### config.mk
export PLATFORM = asap7
export DESIGN_NAME = memory_arbiter
export DESIGN_NICKNAME = d
export VERILOG_FILES = /design/src/rtl/memory_arbiter.sv
export SDC_FILE = /design/constraint.sdc
export NUM_CORES = 1
export LEC_CHECK = 0
export BUFFER_PORTS_ARGS = -buffer_cell BUFx2_ASAP7_75t_R
export CAP_MARGIN = 40
export CORE_MARGIN = 2
export CORE_UTILIZATION = 25
export CORNER = TC
export DETAILED_ROUTE_END_ITERATION = 8
export HOLD_SLACK_MARGIN = 2.0
export PLACE_DENSITY_LB_ADDON = 0.12
export SLEW_MARGIN = 20
export SYNTH_ARGS = -nofsm -noshare
export SYNTH_HDL_FRONTEND = slang
export SYNTH_SLANG_ARGS = --single-unit
### constraint.sdc
# times in ps, capacitances in fF
create_clock -name CLK -period 410 [get_ports CLK]
set_clock_uncertainty 20 [all_clocks]
set_input_delay 41 -clock CLK [delete_from_list [all_inputs] [get_ports CLK]]
set_output_delay 41 -clock CLK [all_outputs]
set_load 1 [all_outputs]
### src/rtl/memory_arbiter.sv
// memory_arbiter: registered round-robin arbiter sharing one RAM port among
// CPUS cores, each with a dcache slot (2k) and an icache slot (2k+1).
// A grant is held until the RAM answers ACCESS, the requestor drops its
// request, or the RAM reports ERROR.
// Optional feature macro: MEMARB_PERF_EN adds per-slot completion counters
// on the grant_cnt port.
// ramstate encoding: 0 FREE, 1 BUSY, 2 ACCESS, 3 ERROR.
module memory_arbiter #(
   parameter int unsigned CPUS   = 2,
   parameter int unsigned WORD_W = 32
) (
   input  logic                   CLK,
   input  logic                   nRST,
   input  logic [CPUS-1:0]        iREN,
   input  logic [CPUS*WORD_W-1:0] iaddr,
   input  logic [CPUS-1:0]        dREN,
   input  logic [CPUS-1:0]        dWEN,
   input  logic [CPUS*WORD_W-1:0] daddr,
   input  logic [CPUS*WORD_W-1:0] dstore,
   input  logic [WORD_W-1:0]      ramload,
   input  logic [1:0]             ramstate,
   output logic [CPUS-1:0]        iwait,
   output logic [CPUS-1:0]        dwait,
   output logic [CPUS*WORD_W-1:0] iload,
   output logic [CPUS*WORD_W-1:0] dload,
   output logic [WORD_W-1:0]      ramaddr,
   output logic [WORD_W-1:0]      ramstore,
   output logic                   ramREN,
   output logic                   ramWEN
`ifdef MEMARB_PERF_EN
   ,
   output logic [2*CPUS*32-1:0]   grant_cnt
`endif
);

   localparam int unsigned NSLOTS = 2 * CPUS;
   localparam int unsigned SLOT_W = (NSLOTS > 1) ? $clog2(NSLOTS) : 1;

   localparam logic [1:0] RamAccess = 2'd2;
   localparam logic [1:0] RamError  = 2'd3;

   typedef enum logic [0:0] {StIdle, StServe} state_e;

   state_e            state_q, state_d;
   logic [SLOT_W-1:0] gnt_q, gnt_d;
   logic [SLOT_W-1:0] rr_ptr_q, rr_ptr_d;

   logic [NSLOTS-1:0] req;
   logic [SLOT_W-1:0] pick;
   logic              any_req;

   // Per-slot request vector: even slots are dcache, odd slots icache.
   always_comb begin
      req = '0;
      for (int unsigned k = 0; k < CPUS; k++) begin
         req[2*k]   = dWEN[k] | dREN[k];
         req[2*k+1] = iREN[k];
      end
   end

   // Round-robin search: first requesting slot at or after rr_ptr_q, wrapping.
   always_comb begin
      int unsigned idx;
      pick    = '0;
      any_req = 1'b0;
      idx     = 0;
      for (int unsigned i = 0; i < NSLOTS; i++) begin
         idx = (32'(rr_ptr_q) + i) % NSLOTS;
         if (!any_req && req[SLOT_W'(idx)]) begin
            any_req = 1'b1;
            pick    = SLOT_W'(idx);
         end
      end
   end

   // Next-state logic for the IDLE/SERVE FSM, grant and round-robin pointer.
   always_comb begin
      int unsigned nxt;
      state_d  = state_q;
      gnt_d    = gnt_q;
      rr_ptr_d = rr_ptr_q;
      nxt      = (32'(gnt_q) + 32'd1) % NSLOTS;
      case (state_q)
         StIdle: begin
            if (any_req) begin
               gnt_d   = pick;
               state_d = StServe;
            end
         end
         StServe: begin
            if (!req[gnt_q]) begin
               // Requestor withdrew: abort silently, fairness pointer untouched.
               state_d = StIdle;
            end else if (ramstate == RamAccess) begin
               state_d  = StIdle;
               rr_ptr_d = SLOT_W'(nxt);
            end else if (ramstate == RamError) begin
               state_d = StIdle;
            end
         end
         default: state_d = StIdle;
      endcase
   end

   // State registers with synchronous active-low reset.
   always_ff @(posedge CLK) begin
      if (!nRST) begin
         state_q  <= StIdle;
         gnt_q    <= '0;
         rr_ptr_q <= '0;
      end else begin
         state_q  <= state_d;
         gnt_q    <= gnt_d;
         rr_ptr_q <= rr_ptr_d;
      end
   end

   // RAM port and cache responses, driven only from the granted slot's live inputs.
   always_comb begin
      iwait    = '1;
      dwait    = '1;
      iload    = '0;
      dload    = '0;
      ramaddr  = '0;
      ramstore = '0;
      ramREN   = 1'b0;
      ramWEN   = 1'b0;
      if (state_q == StServe && req[gnt_q]) begin
         for (int unsigned k = 0; k < CPUS; k++) begin
            if (32'(gnt_q) == 2 * k) begin
               // Write wins over read when both are raised.
               if (dWEN[k]) begin
                  ramWEN   = 1'b1;
                  ramaddr  = daddr[k*WORD_W +: WORD_W];
                  ramstore = dstore[k*WORD_W +: WORD_W];
               end else begin
                  ramREN  = 1'b1;
                  ramaddr = daddr[k*WORD_W +: WORD_W];
               end
               if (ramstate == RamAccess) begin
                  dwait[k] = 1'b0;
                  if (!dWEN[k]) begin
                     dload[k*WORD_W +: WORD_W] = ramload;
                  end
               end
            end
            if (32'(gnt_q) == 2 * k + 1) begin
               ramREN  = 1'b1;
               ramaddr = iaddr[k*WORD_W +: WORD_W];
               if (ramstate == RamAccess) begin
                  iwait[k]                  = 1'b0;
                  iload[k*WORD_W +: WORD_W] = ramload;
               end
            end
         end
      end
   end

`ifdef MEMARB_PERF_EN
   logic                   ack_done;
   logic [NSLOTS-1:0][31:0] cnt_q;

   assign ack_done  = (state_q == StServe) && req[gnt_q] && (ramstate == RamAccess);
   assign grant_cnt = cnt_q;

   // Completed-transaction counters; aborts and errors are not counted.
   always_ff @(posedge CLK) begin
      if (!nRST) begin
         cnt_q <= '0;
      end else if (ack_done) begin
         cnt_q[gnt_q] <= cnt_q[gnt_q] + 32'd1;
      end
   end
`endif

endmodule

==> results.sh, run 1 <==
export IMPL_status="completed"
export IMPL_n_antenna_cell=0
export IMPL_max_vdd_ir_drop_mv=0.712
export IMPL_grt_overflow=0
export IMPL_finalSetupViolCount=0
export IMPL_post_route_min_period_ps=396
export IMPL_synthMostInstantiatedCell="AND2x2"
export IMPL_path_clk_slew_ps=11
export IMPL_die_w_um=17.6
export IMPL_worstSetupPathType="reg -> out"
export IMPL_grt_pass1_wl_um=3620
export IMPL_fin_nets=1134
export IMPL_crit_path_max_incr_delay_ps=68
export IMPL_worstPathCellList="NAND2x1 > OA211x2 > AOI211x1 > BUFx3 > AND4x1 > BUFx4f > AND2x2 > BUFx2"
export IMPL_drt_iter0_markers=95
export IMPL_final_cell_count_no_fill=997
export IMPL_grt_max_degree=67
export IMPL_drv_cap=0
export IMPL_die_area_um2=310
export IMPL_worstPathArrival_ps=335
export IMPL_yosys_area_top_type_share_pct=42.1
export IMPL_worst_pin_slew_ps=110
export IMPL_start_kind="flop"
export IMPL_leakage_nw=91.1
export IMPL_synthToLayoutAreaGrowth_pct=69.9
export IMPL_drv_slew=0
export IMPL_r2r_slack_ps=121
export IMPL_drc=0
export IMPL_core_area_um2=179
export IMPL_clock_sinks=5
export IMPL_grt_use_total_pct=9.34
export IMPL_insertion_delay_ps=45
export IMPL_numPortBuffers=431
export IMPL_cp_max_fo=32
export IMPL_yosysWarnings=1
export IMPL_postRouteAntennaNets=0
export IMPL_vias=6205
export IMPL_wl_per_cell_um=2.59
export IMPL_required_ps=349
export IMPL_crit_slowest_cell="DFFHQNx2"
export IMPL_timing_fmax_ghz=2.52
export IMPL_ios=432
export IMPL_yosysSeqAreaShare_pct=3.15
export IMPL_dp_hpwl_um=2230
export IMPL_final_cell_area_um2=78.7
export IMPL_numCtsBuffers=3
export IMPL_via_per_inst=6.22
export IMPL_power_total_mw=0.199
export IMPL_cts_tree="built"
export IMPL_p_per_area_nw_per_um2=2520
export IMPL_layout_worst_path_cycle_share_pct=96.7
export IMPL_worstSetupEndpointType="primary output"
export IMPL_utilization_pct=43.9
export IMPL_synth_cells=500
export IMPL_fin_tns_setup_ps=0
export IMPL_asyncSetResetFlopFracSynth_pct=0
export IMPL_start_util_pct=25.8
export IMPL_cts_root_buf="BUFx4"
export IMPL_dieHeight_um=17.6
export IMPL_syn_area_um2=46.4
export IMPL_synthFlopType="DFFHQNx1"
export IMPL_synth_top_cell_by_area="AND2x2"
export IMPL_first_pass_iters=4
export IMPL_synthDistinctLibCells=27
export IMPL_rows=49
export IMPL_maxSlewHeadroom_pct=65.6
export IMPL_drive_gt1_share_pct=83.6
export IMPL_rsz0062_at_grt="no"
export IMPL_synth_common_cells="AND2x2 (223), AO21x1 (70), BUFx2 (42)"
export IMPL_routed_wl_um=2580
export IMPL_clockBufferDepth=2
export IMPL_yosys_top_cells_area="AND2x2 (42%), AO21x1 (13%), OA211x2 (9.1%)"
export IMPL_hp_class="in -> reg"
export IMPL_grt_pass1_vias=5792
export IMPL_ys_ff_latch=5
export IMPL_finalHoldViolCount=0
export IMPL_postSynthAreaPerCell_um2=0.0927
export IMPL_htree_levels=1
export IMPL_post_dp_cell_area_um2=77.9
export IMPL_dp_cells=991
export IMPL_gp_congestion=0.566
export IMPL_synthesis_nets=734
-- layout make-up --
class | count | area [um2]
sequential | 5 | 1.47
clock buffer | 4 | 0.379
multi-input combinational | 428 | 40.2
tap | 98 | 2.86
timing repair buffer | 447 | 33.1
inverter | 15 | 0.700
fill | 1066 | 101
-- flip-flops by register name (all words and copies together), names as in the netlist --
signal and flops:
state_q 1, rr_ptr_q 2, gnt_q 2
-- logic make-up (layout without fill, tap and decap cells) --
logic type	Yosys count	count (layout)	share of synthesized area, %
and+or+nand+nor	278	278	52.8
AOI/OAI and AO/OA	149	149	33.4
buffers and inverters	67	466	10.3
DFF	5	5	3.15
xor gates and xnor gates	1	1	0.346
-- layer usage --
metal,up-vias,wire (um),global-route usage [%]
M1,2506,-,-
M2,2887,785,16.6
M3,590,964,15.7
M4,216,524,8.50
M5,4,306,5.88
M6,2,0,0
M7,-,0,0
-- metrics by stage --
stage,hold WS (ps),worst slack [ps]
after floorplan,28.0,81.3
after global placement,47.2,37.3
after detailed placement,47.0,37.2
after CTS,3.33,3.04
after global routing,6.80,1.01
final,4.46,13.5
-- placed cells by master (no fill, tap or decap), drive strengths merged --
cell and count:
AND2 223, AND3 5, AND4 6, AO21 70, AO22 2, AO221 1, AO32 32, AOI21 2
AOI211 1, AOI22 2, BUF 451, DFFHQN 5, INV 15, NAND2 6, NOR2 2, OA21 2
OA211 36, OAI21 1, OR2 34, OR3 1, OR4 1, XOR2 1
-- repair_timing --
item | 4_1_cts | 5_1_grt
setup buffers | 1 | 1
hold buffers | 0 | 0
setup endpoints to repair | 140 | 83
cloned | 0 | 0
pin swaps | 1 | 0
resized for setup | 5 | 3
-- path summary, 6_finish.rpt --
check | start | end | cells past startpoint
setup / recovery | gnt_q[1] | iload[14] | 8
hold / removal | nRST | state_q | 3
setup reg to reg | gnt_q[1] | rr_ptr_q[1] | 7
hold reg to reg | rr_ptr_q[1] | gnt_q[1] | 2
-- critical path, delay by kind of cell (launching register included) --
kind | cells | cell delay, ps
buf+inv | 3 | 81
simple gates | 3 | 78
flops | 1 | 68
compound gates | 2 | 51
-- power by group --
part	leakage (nW)	total [mW]	internal, mW	switching, mW
combinational	89.5	0.160	0.0955	0.0643
sequential	1.17	0.0171	0.0160	0.00115
clock	0.426	0.0215	0.0154	0.00616
total	91.1	0.199	0.127	0.0716
(Power assumes the default switching activity.)
==> run 2, diff against run 1 <==
--- a/config.mk
+++ b/config.mk
@@ -7,7 +7,7 @@
 export LEC_CHECK = 0
 export BUFFER_PORTS_ARGS = -buffer_cell BUFx2_ASAP7_75t_R
 export CAP_MARGIN = 40
-export CORE_MARGIN = 2
+export CORE_MARGIN = 1
 export CORE_UTILIZATION = 25
 export CORNER = TC
 export DETAILED_ROUTE_END_ITERATION = 8
==> run 2 against run 1 <==
Effect of this change:
- first-iteration DRC count is 72% higher
- flip-flop and latch count stayed put
- routed wire length is 16% lower
- fmax is 1.9% lower
- final cell count is 0.50% higher
- power is 0.15% higher
- critical path depth is 1 lower
- global-route usage is 0.71 points higher
- combinational power hardly changed
- clock-buffer cell count stayed put
- critical endpoint is now ramaddr[1]
- largest cell class unchanged
==> results.sh, run 2 (synthesis results as in run 1) <==
export IMPL_vias=6200
export IMPL_top_regs="gnt_q x2, rr_ptr_q x2, state_q x1"
export IMPL_worstPathArrival_ps=343
export IMPL_numPortBuffers=431
export IMPL_holdWs_ps=4.76
export IMPL_via_per_inst=6.19
export IMPL_drt_iter0_markers=163
export IMPL_gp_congestion=0.579
export IMPL_drv_slew=0
export IMPL_drc=0
export IMPL_r2r_start="gnt_q[1]"
export IMPL_die_area_um2=244
export IMPL_cts_root_buf="BUFx4"
export IMPL_cp_max_fo=30
export IMPL_layout_commonest_cell="BUFx2"
export IMPL_path_delay_family="compound AO/OA/AOI/OAI gates"
export IMPL_drv_cap=0
export IMPL_clockBufferDepth=2
export IMPL_leakage_nw=92.5
export IMPL_dp_hpwl_um=1800
export IMPL_status="completed"
export IMPL_dieHeight_um=15.6
export IMPL_finalHoldViolCount=0
export IMPL_p_per_area_nw_per_um2=2510
export IMPL_core_area_um2=183
export IMPL_grt_max_degree=67
export IMPL_first_pass_iters=2
export IMPL_clock_sinks=5
export IMPL_multi_input_area_um2=40.2
export IMPL_crit_path_max_incr_delay_ps=78
export IMPL_insertion_delay_ps=45
export IMPL_cp_startpoint="gnt_q[1]"
export IMPL_synthToLayoutAreaGrowth_pct=71.2
export IMPL_maxSlewHeadroom_pct=59.6
export IMPL_grt_overflow=0
export IMPL_layout_worst_path_cycle_share_pct=98.6
export IMPL_worstPathCellList="OR3x1 > OAI21x1 > AOI211x1 > BUFx6f > BUFx4f > OA211x2 > BUFx2"
export IMPL_rows=50
export IMPL_timing_fmax_ghz=2.47
export IMPL_grt_pass1_vias=5784
export IMPL_wl_per_cell_um=2.17
export IMPL_crit_slowest_cell="DFFHQNx2"
export IMPL_pre_cts_slack_ps=34.5
export IMPL_drive_gt1_share_pct=83.8
export IMPL_worst_pin_slew_ps=129
export IMPL_final_cell_mix="BUFx2 (432), AND2x2 (223), AO21x1 (70)"
export IMPL_worstSetupEndpointType="primary output"
export IMPL_hp_class="in -> reg"
export IMPL_max_vdd_ir_drop_mv=0.821
export IMPL_final_seq_area_um2=1.47
export IMPL_numCtsBuffers=3
export IMPL_postRouteAntennaNets=0
export IMPL_post_route_min_period_ps=404
export IMPL_n_antenna_cell=0
export IMPL_start_util_pct=25.3
export IMPL_setup_ws_ps=5.76
export IMPL_min_from="nRST"
export IMPL_rsz0062_at_grt="no"
export IMPL_grt_pass1_wl_um=3170
export IMPL_grt_use_total_pct=10.1
export IMPL_worstSetupPathType="reg -> out"
export IMPL_path_clk_slew_ps=11
export IMPL_start_kind="flop"
export IMPL_die_w_um=15.6
export IMPL_cts_tree="built"
export IMPL_htree_levels=1
export IMPL_fin_nets=1137
export IMPL_finalSetupViolCount=0
export IMPL_required_ps=349
export IMPL_routed_wl_um=2170
export IMPL_fillers=1090
export IMPL_worst_path_buf_inv=3
export IMPL_ios=432
==> run 2: stage by stage <==
stage | power (mW) | utilization (%) | cells | TNS (ps) | instance area (um2)
global route | 0.208 | 43.4 | 1002 | 0 | 79.3
floorplan | 0.113 | - | 500 | 0 | 46.3
detailed placement | 0.176 | 42.7 | 993 | 0 | 78.1
finish | 0.199 | 43.4 | 1002 | 0 | 79.3
CTS | 0.199 | 43.1 | 998 | -9.89 | 78.9
global placement | 0.177 | 42.7 | 993 | 0 | 78.1
==> run 2: worst reg2reg max path: stages (launching register included) <==
cell and delay, ps:
DFFHQNx2 78, OR3x1 40, OAI21x1 10, AOI211x1 24, BUFx6f 27, BUFx4f 29, AO21x1 33, OA211x2 35
==> run 2: power breakdown <==
group | internal (mW) | switching [mW]
Sequential | 0.0160 | 0.00146
Clock | 0.0154 | 0.00596
Combinational | 0.0963 | 0.0637
==> run 2: path summary, 6_finish.rpt <==
kind	to	slack (ps)	cells past startpoint
max	ramaddr[1]	6	7
min	gnt_q[1]	5	3
max reg2reg	rr_ptr_q[0]	109	7
min reg2reg	gnt_q[1]	55	2
==> run 2: layout make-up <==
class	count	area share (%)
Tap cell	100	3.68
Sequential cell	5	1.86
Multi-Input combinational cell	428	50.7
Timing Repair Buffer	450	42.4
Clock buffer	4	0.478
Inverter	15	0.919
==> run 2: layer usage <==
layer  part of all wire [%]  up-vias  global-route usage, %  wire, um
M6                        0        0                      0         0
M7                        0        -                      0         0
M5                       11        0                   6.11       246
M3                       40      561                   17.7       864
M1                        -     2512                      -         -
M4                       16      231                   6.33       341
M2                       33     2896                   19.8       721
==> run 2: repair_timing <==
item	in CTS	in global routing
setup buffers	1	4
gates resized for setup	9	8
hold buffers	0	0
pin swaps	0	1
endpoints found under the setup margin	78	113
==> run 3, diff against run 2 <==
==> constraint.sdc (replaced) <==
# times in ps, capacitances in fF
create_clock -name CLK -period 410 [get_ports CLK]
set_clock_uncertainty 20 [all_clocks]
set_input_delay 102.5 -clock CLK [delete_from_list [all_inputs] [get_ports CLK]]
set_output_delay 102.5 -clock CLK [all_outputs]
set_load 1 [all_outputs]
==> run 3 against run 2 <==
Effect of this change:
- the run now ends with setup timing unresolved
- critical endpoint is now dload[48]
- clock-buffer cell count unchanged
- fmax down 11%
- hold slack better by 52 ps
- critical path type unchanged
- largest cell class unchanged
- flip-flop and latch count unchanged
- highest routed layer unchanged
==> results.sh, run 3 (synthesis results as in run 1) <==
export IMPL_status="complete, but fails checks"
export IMPL_violations="setup timing"
export IMPL_cp_max_fo=6
export IMPL_routed_wl_um=2230
export IMPL_route_m4_wl_um=331
export IMPL_switching_share_pct=34.9
export IMPL_numPortBuffers=431
export IMPL_drc=0
export IMPL_first_pass_iters=3
export IMPL_synthToLayoutAreaGrowth_pct=82.3
export IMPL_r2r_start="gnt_q[1]"
export IMPL_use_m4_pct=6.07
export IMPL_grt_busiest_layer="M2"
export IMPL_htree_levels=1
export IMPL_rows=50
export IMPL_max_vdd_ir_drop_mv=0.844
export IMPL_via_per_inst=6.19
export IMPL_utilization_pct=46.2
export IMPL_start_util_pct=25.3
export IMPL_finalSetupViolCount=198
export IMPL_layout_worst_path_cycle_share_pct=111
export IMPL_wl_m2_um=787
export IMPL_start_kind="flop"
export IMPL_grt_use_total_pct=10.2
export IMPL_rr_worst_depth=8
export IMPL_drv_slew=0
export IMPL_required_ps=288
export IMPL_gp_congestion=0.574
export IMPL_dieHeight_um=15.6
export IMPL_hp_class="reg -> reg"
export IMPL_dp_hpwl_um=1810
export IMPL_m2_usage_pct=20.8
export IMPL_fin_nets=1166
export IMPL_final_cell_area_um2=84.5
export IMPL_worstSetupPathType="reg -> out"
export IMPL_pre_cts_slack_ps=-52.3
export IMPL_worstPathArrival_ps=332
export IMPL_worstSetupEndpointType="primary output"
export IMPL_die_area_um2=244
export IMPL_top_regs="gnt_q x2, rr_ptr_q x2, state_q x1"
export IMPL_p_int_mw=0.139
export IMPL_numCtsBuffers=3
export IMPL_combPwrFrac_pct=82.0
export IMPL_grt_pass1_wl_um=3260
export IMPL_min_to="gnt_q[1]"
export IMPL_cts_tree="built"
export IMPL_rsz0062_at_grt="yes"
export IMPL_leakage_nw=104
export IMPL_p_per_area_nw_per_um2=2520
export IMPL_final_cell_count_no_fill=1031
export IMPL_dp_cells=1016
export IMPL_holdBufCountCts=0
export IMPL_crit_path_max_incr_delay_ps=71
export IMPL_crit_slowest_cell="DFFHQNx2"
export IMPL_grt_max_degree=44
export IMPL_dr_wl_m3_um=889
export IMPL_core_area_um2=183
export IMPL_drv_cap=0
export IMPL_vias=6378
export IMPL_drive_gt1_share_pct=84.5
export IMPL_post_dp_cell_area_um2=81.3
export IMPL_pwr_share_clk_pct=10.0
export IMPL_ios=432
export IMPL_postRouteAntennaNets=0
export IMPL_use_m3_pct=18.3
export IMPL_worst_path_buf_inv=6
export IMPL_clockBufferDepth=2
export IMPL_final_cell_mix="BUFx2 (420), AND2x2 (211), AO21x1 (70)"
export IMPL_n_antenna_cell=0
export IMPL_wl_per_cell_um=2.16
export IMPL_min_from="rr_ptr_q[1]"
export IMPL_timing_fmax_ghz=2.20
export IMPL_die_w_um=15.6
export IMPL_cp_common_cell="BUFx6f"
export IMPL_grt_pass1_vias=6072
export IMPL_path_clk_slew_ps=11
export IMPL_layout_commonest_cell="BUFx2"
export IMPL_worstPathCellList="BUFx3 > INVx3 > OAI21x1 > AOI211x1 > BUFx6f > AND4x2 > BUFx6f > BUFx6f > AND2x2 > BUFx2"
export IMPL_grt_overflow=0
export IMPL_path_delay_family="buffers and inverters"
export IMPL_finalHoldViolCount=0
export IMPL_clock_sinks=5
export IMPL_p_seq_share_pct=8.1
export IMPL_worst_pin_slew_ps=101
export IMPL_insertion_delay_ps=45
export IMPL_maxSlewHeadroom_pct=68.6
export IMPL_cts_root_buf="BUFx4"
export IMPL_post_route_min_period_ps=454
export IMPL_reg2reg_to="rr_ptr_q[0]"
export IMPL_holdPathStages=2
export IMPL_setup_ws_ps=-44.2
export IMPL_drt_iter0_markers=134
export IMPL_r2r_slack_ps=105
export IMPL_switchingPower_mw=0.0744
-- run 3: stage by stage --
stage	hold slack, ps	total power [mW]	TNS, ps
after floorplan	51.5	0.114	-64.4
after global placement	50.4	0.184	-6548
after detailed placement	50.1	0.184	-7303
after CTS	56.3	0.212	-6440
after global routing	59.9	0.223	-8420
final	56.4	0.213	-6598
-- run 3: area by class of cell --
cell class | count | area, um2
repair buffers | 479 | 38.2
well taps | 100 | 2.92
inverters | 15 | 0.729
clock buffers | 4 | 0.379
multi-input cells | 428 | 40.8
fillers | 1071 | 98.5
flip-flops and latches | 5 | 1.47
-- run 3: worst max-delay path by stage --
| stage | from | to | slack (ps) | cells past startpoint |
|---|---|---|---|---|
| 3_5_place_dp | dWEN[1] | dwait[1] | -52 | 9 |
| 4_1_cts | gnt_q[1] | iload[13] | -42 | 9 |
| 3_3_place_gp | dWEN[1] | dwait[1] | -47 | 9 |
| 2_1_floorplan | dWEN[1] | dload[32] | -3 | 8 |
| 6_report | gnt_q[1] | dload[48] | -44 | 10 |
| 5_1_grt | gnt_q[1] | dload[48] | -53 | 10 |
-- run 3: repair_timing --
item / 4_1_cts / 5_1_grt
setup buffers: 4 / 2
pin swaps: 1 / 10
endpoints found under the setup margin: 198 / 198
gates resized for setup: 26 / 24
cloned: 6 / 1
-- run 3: tightest hold or removal path, stage by stage (launching register included) --
cell and delay [ps]:
DFFHQNx1 50, AO221x1 27, AOI21x1 10
-- run 3: per-layer routing --
layer	part of all wire (%)	vias up
M7	0	-
M6	0	0
M5	9.7	0
M4	15	210
M3	40	554
M2	35	3044
M1	-	2570
-- run 3: power groups by stage --
stage	clock network (mW)	registers (mW)	logic, mW
after floorplan	0	0.0173	0.0968
after global placement	0	0.0176	0.166
after detailed placement	0	0.0176	0.166
after CTS	0.0215	0.0172	0.173
after global routing	0.0224	0.0173	0.183
final	0.0212	0.0172	0.175
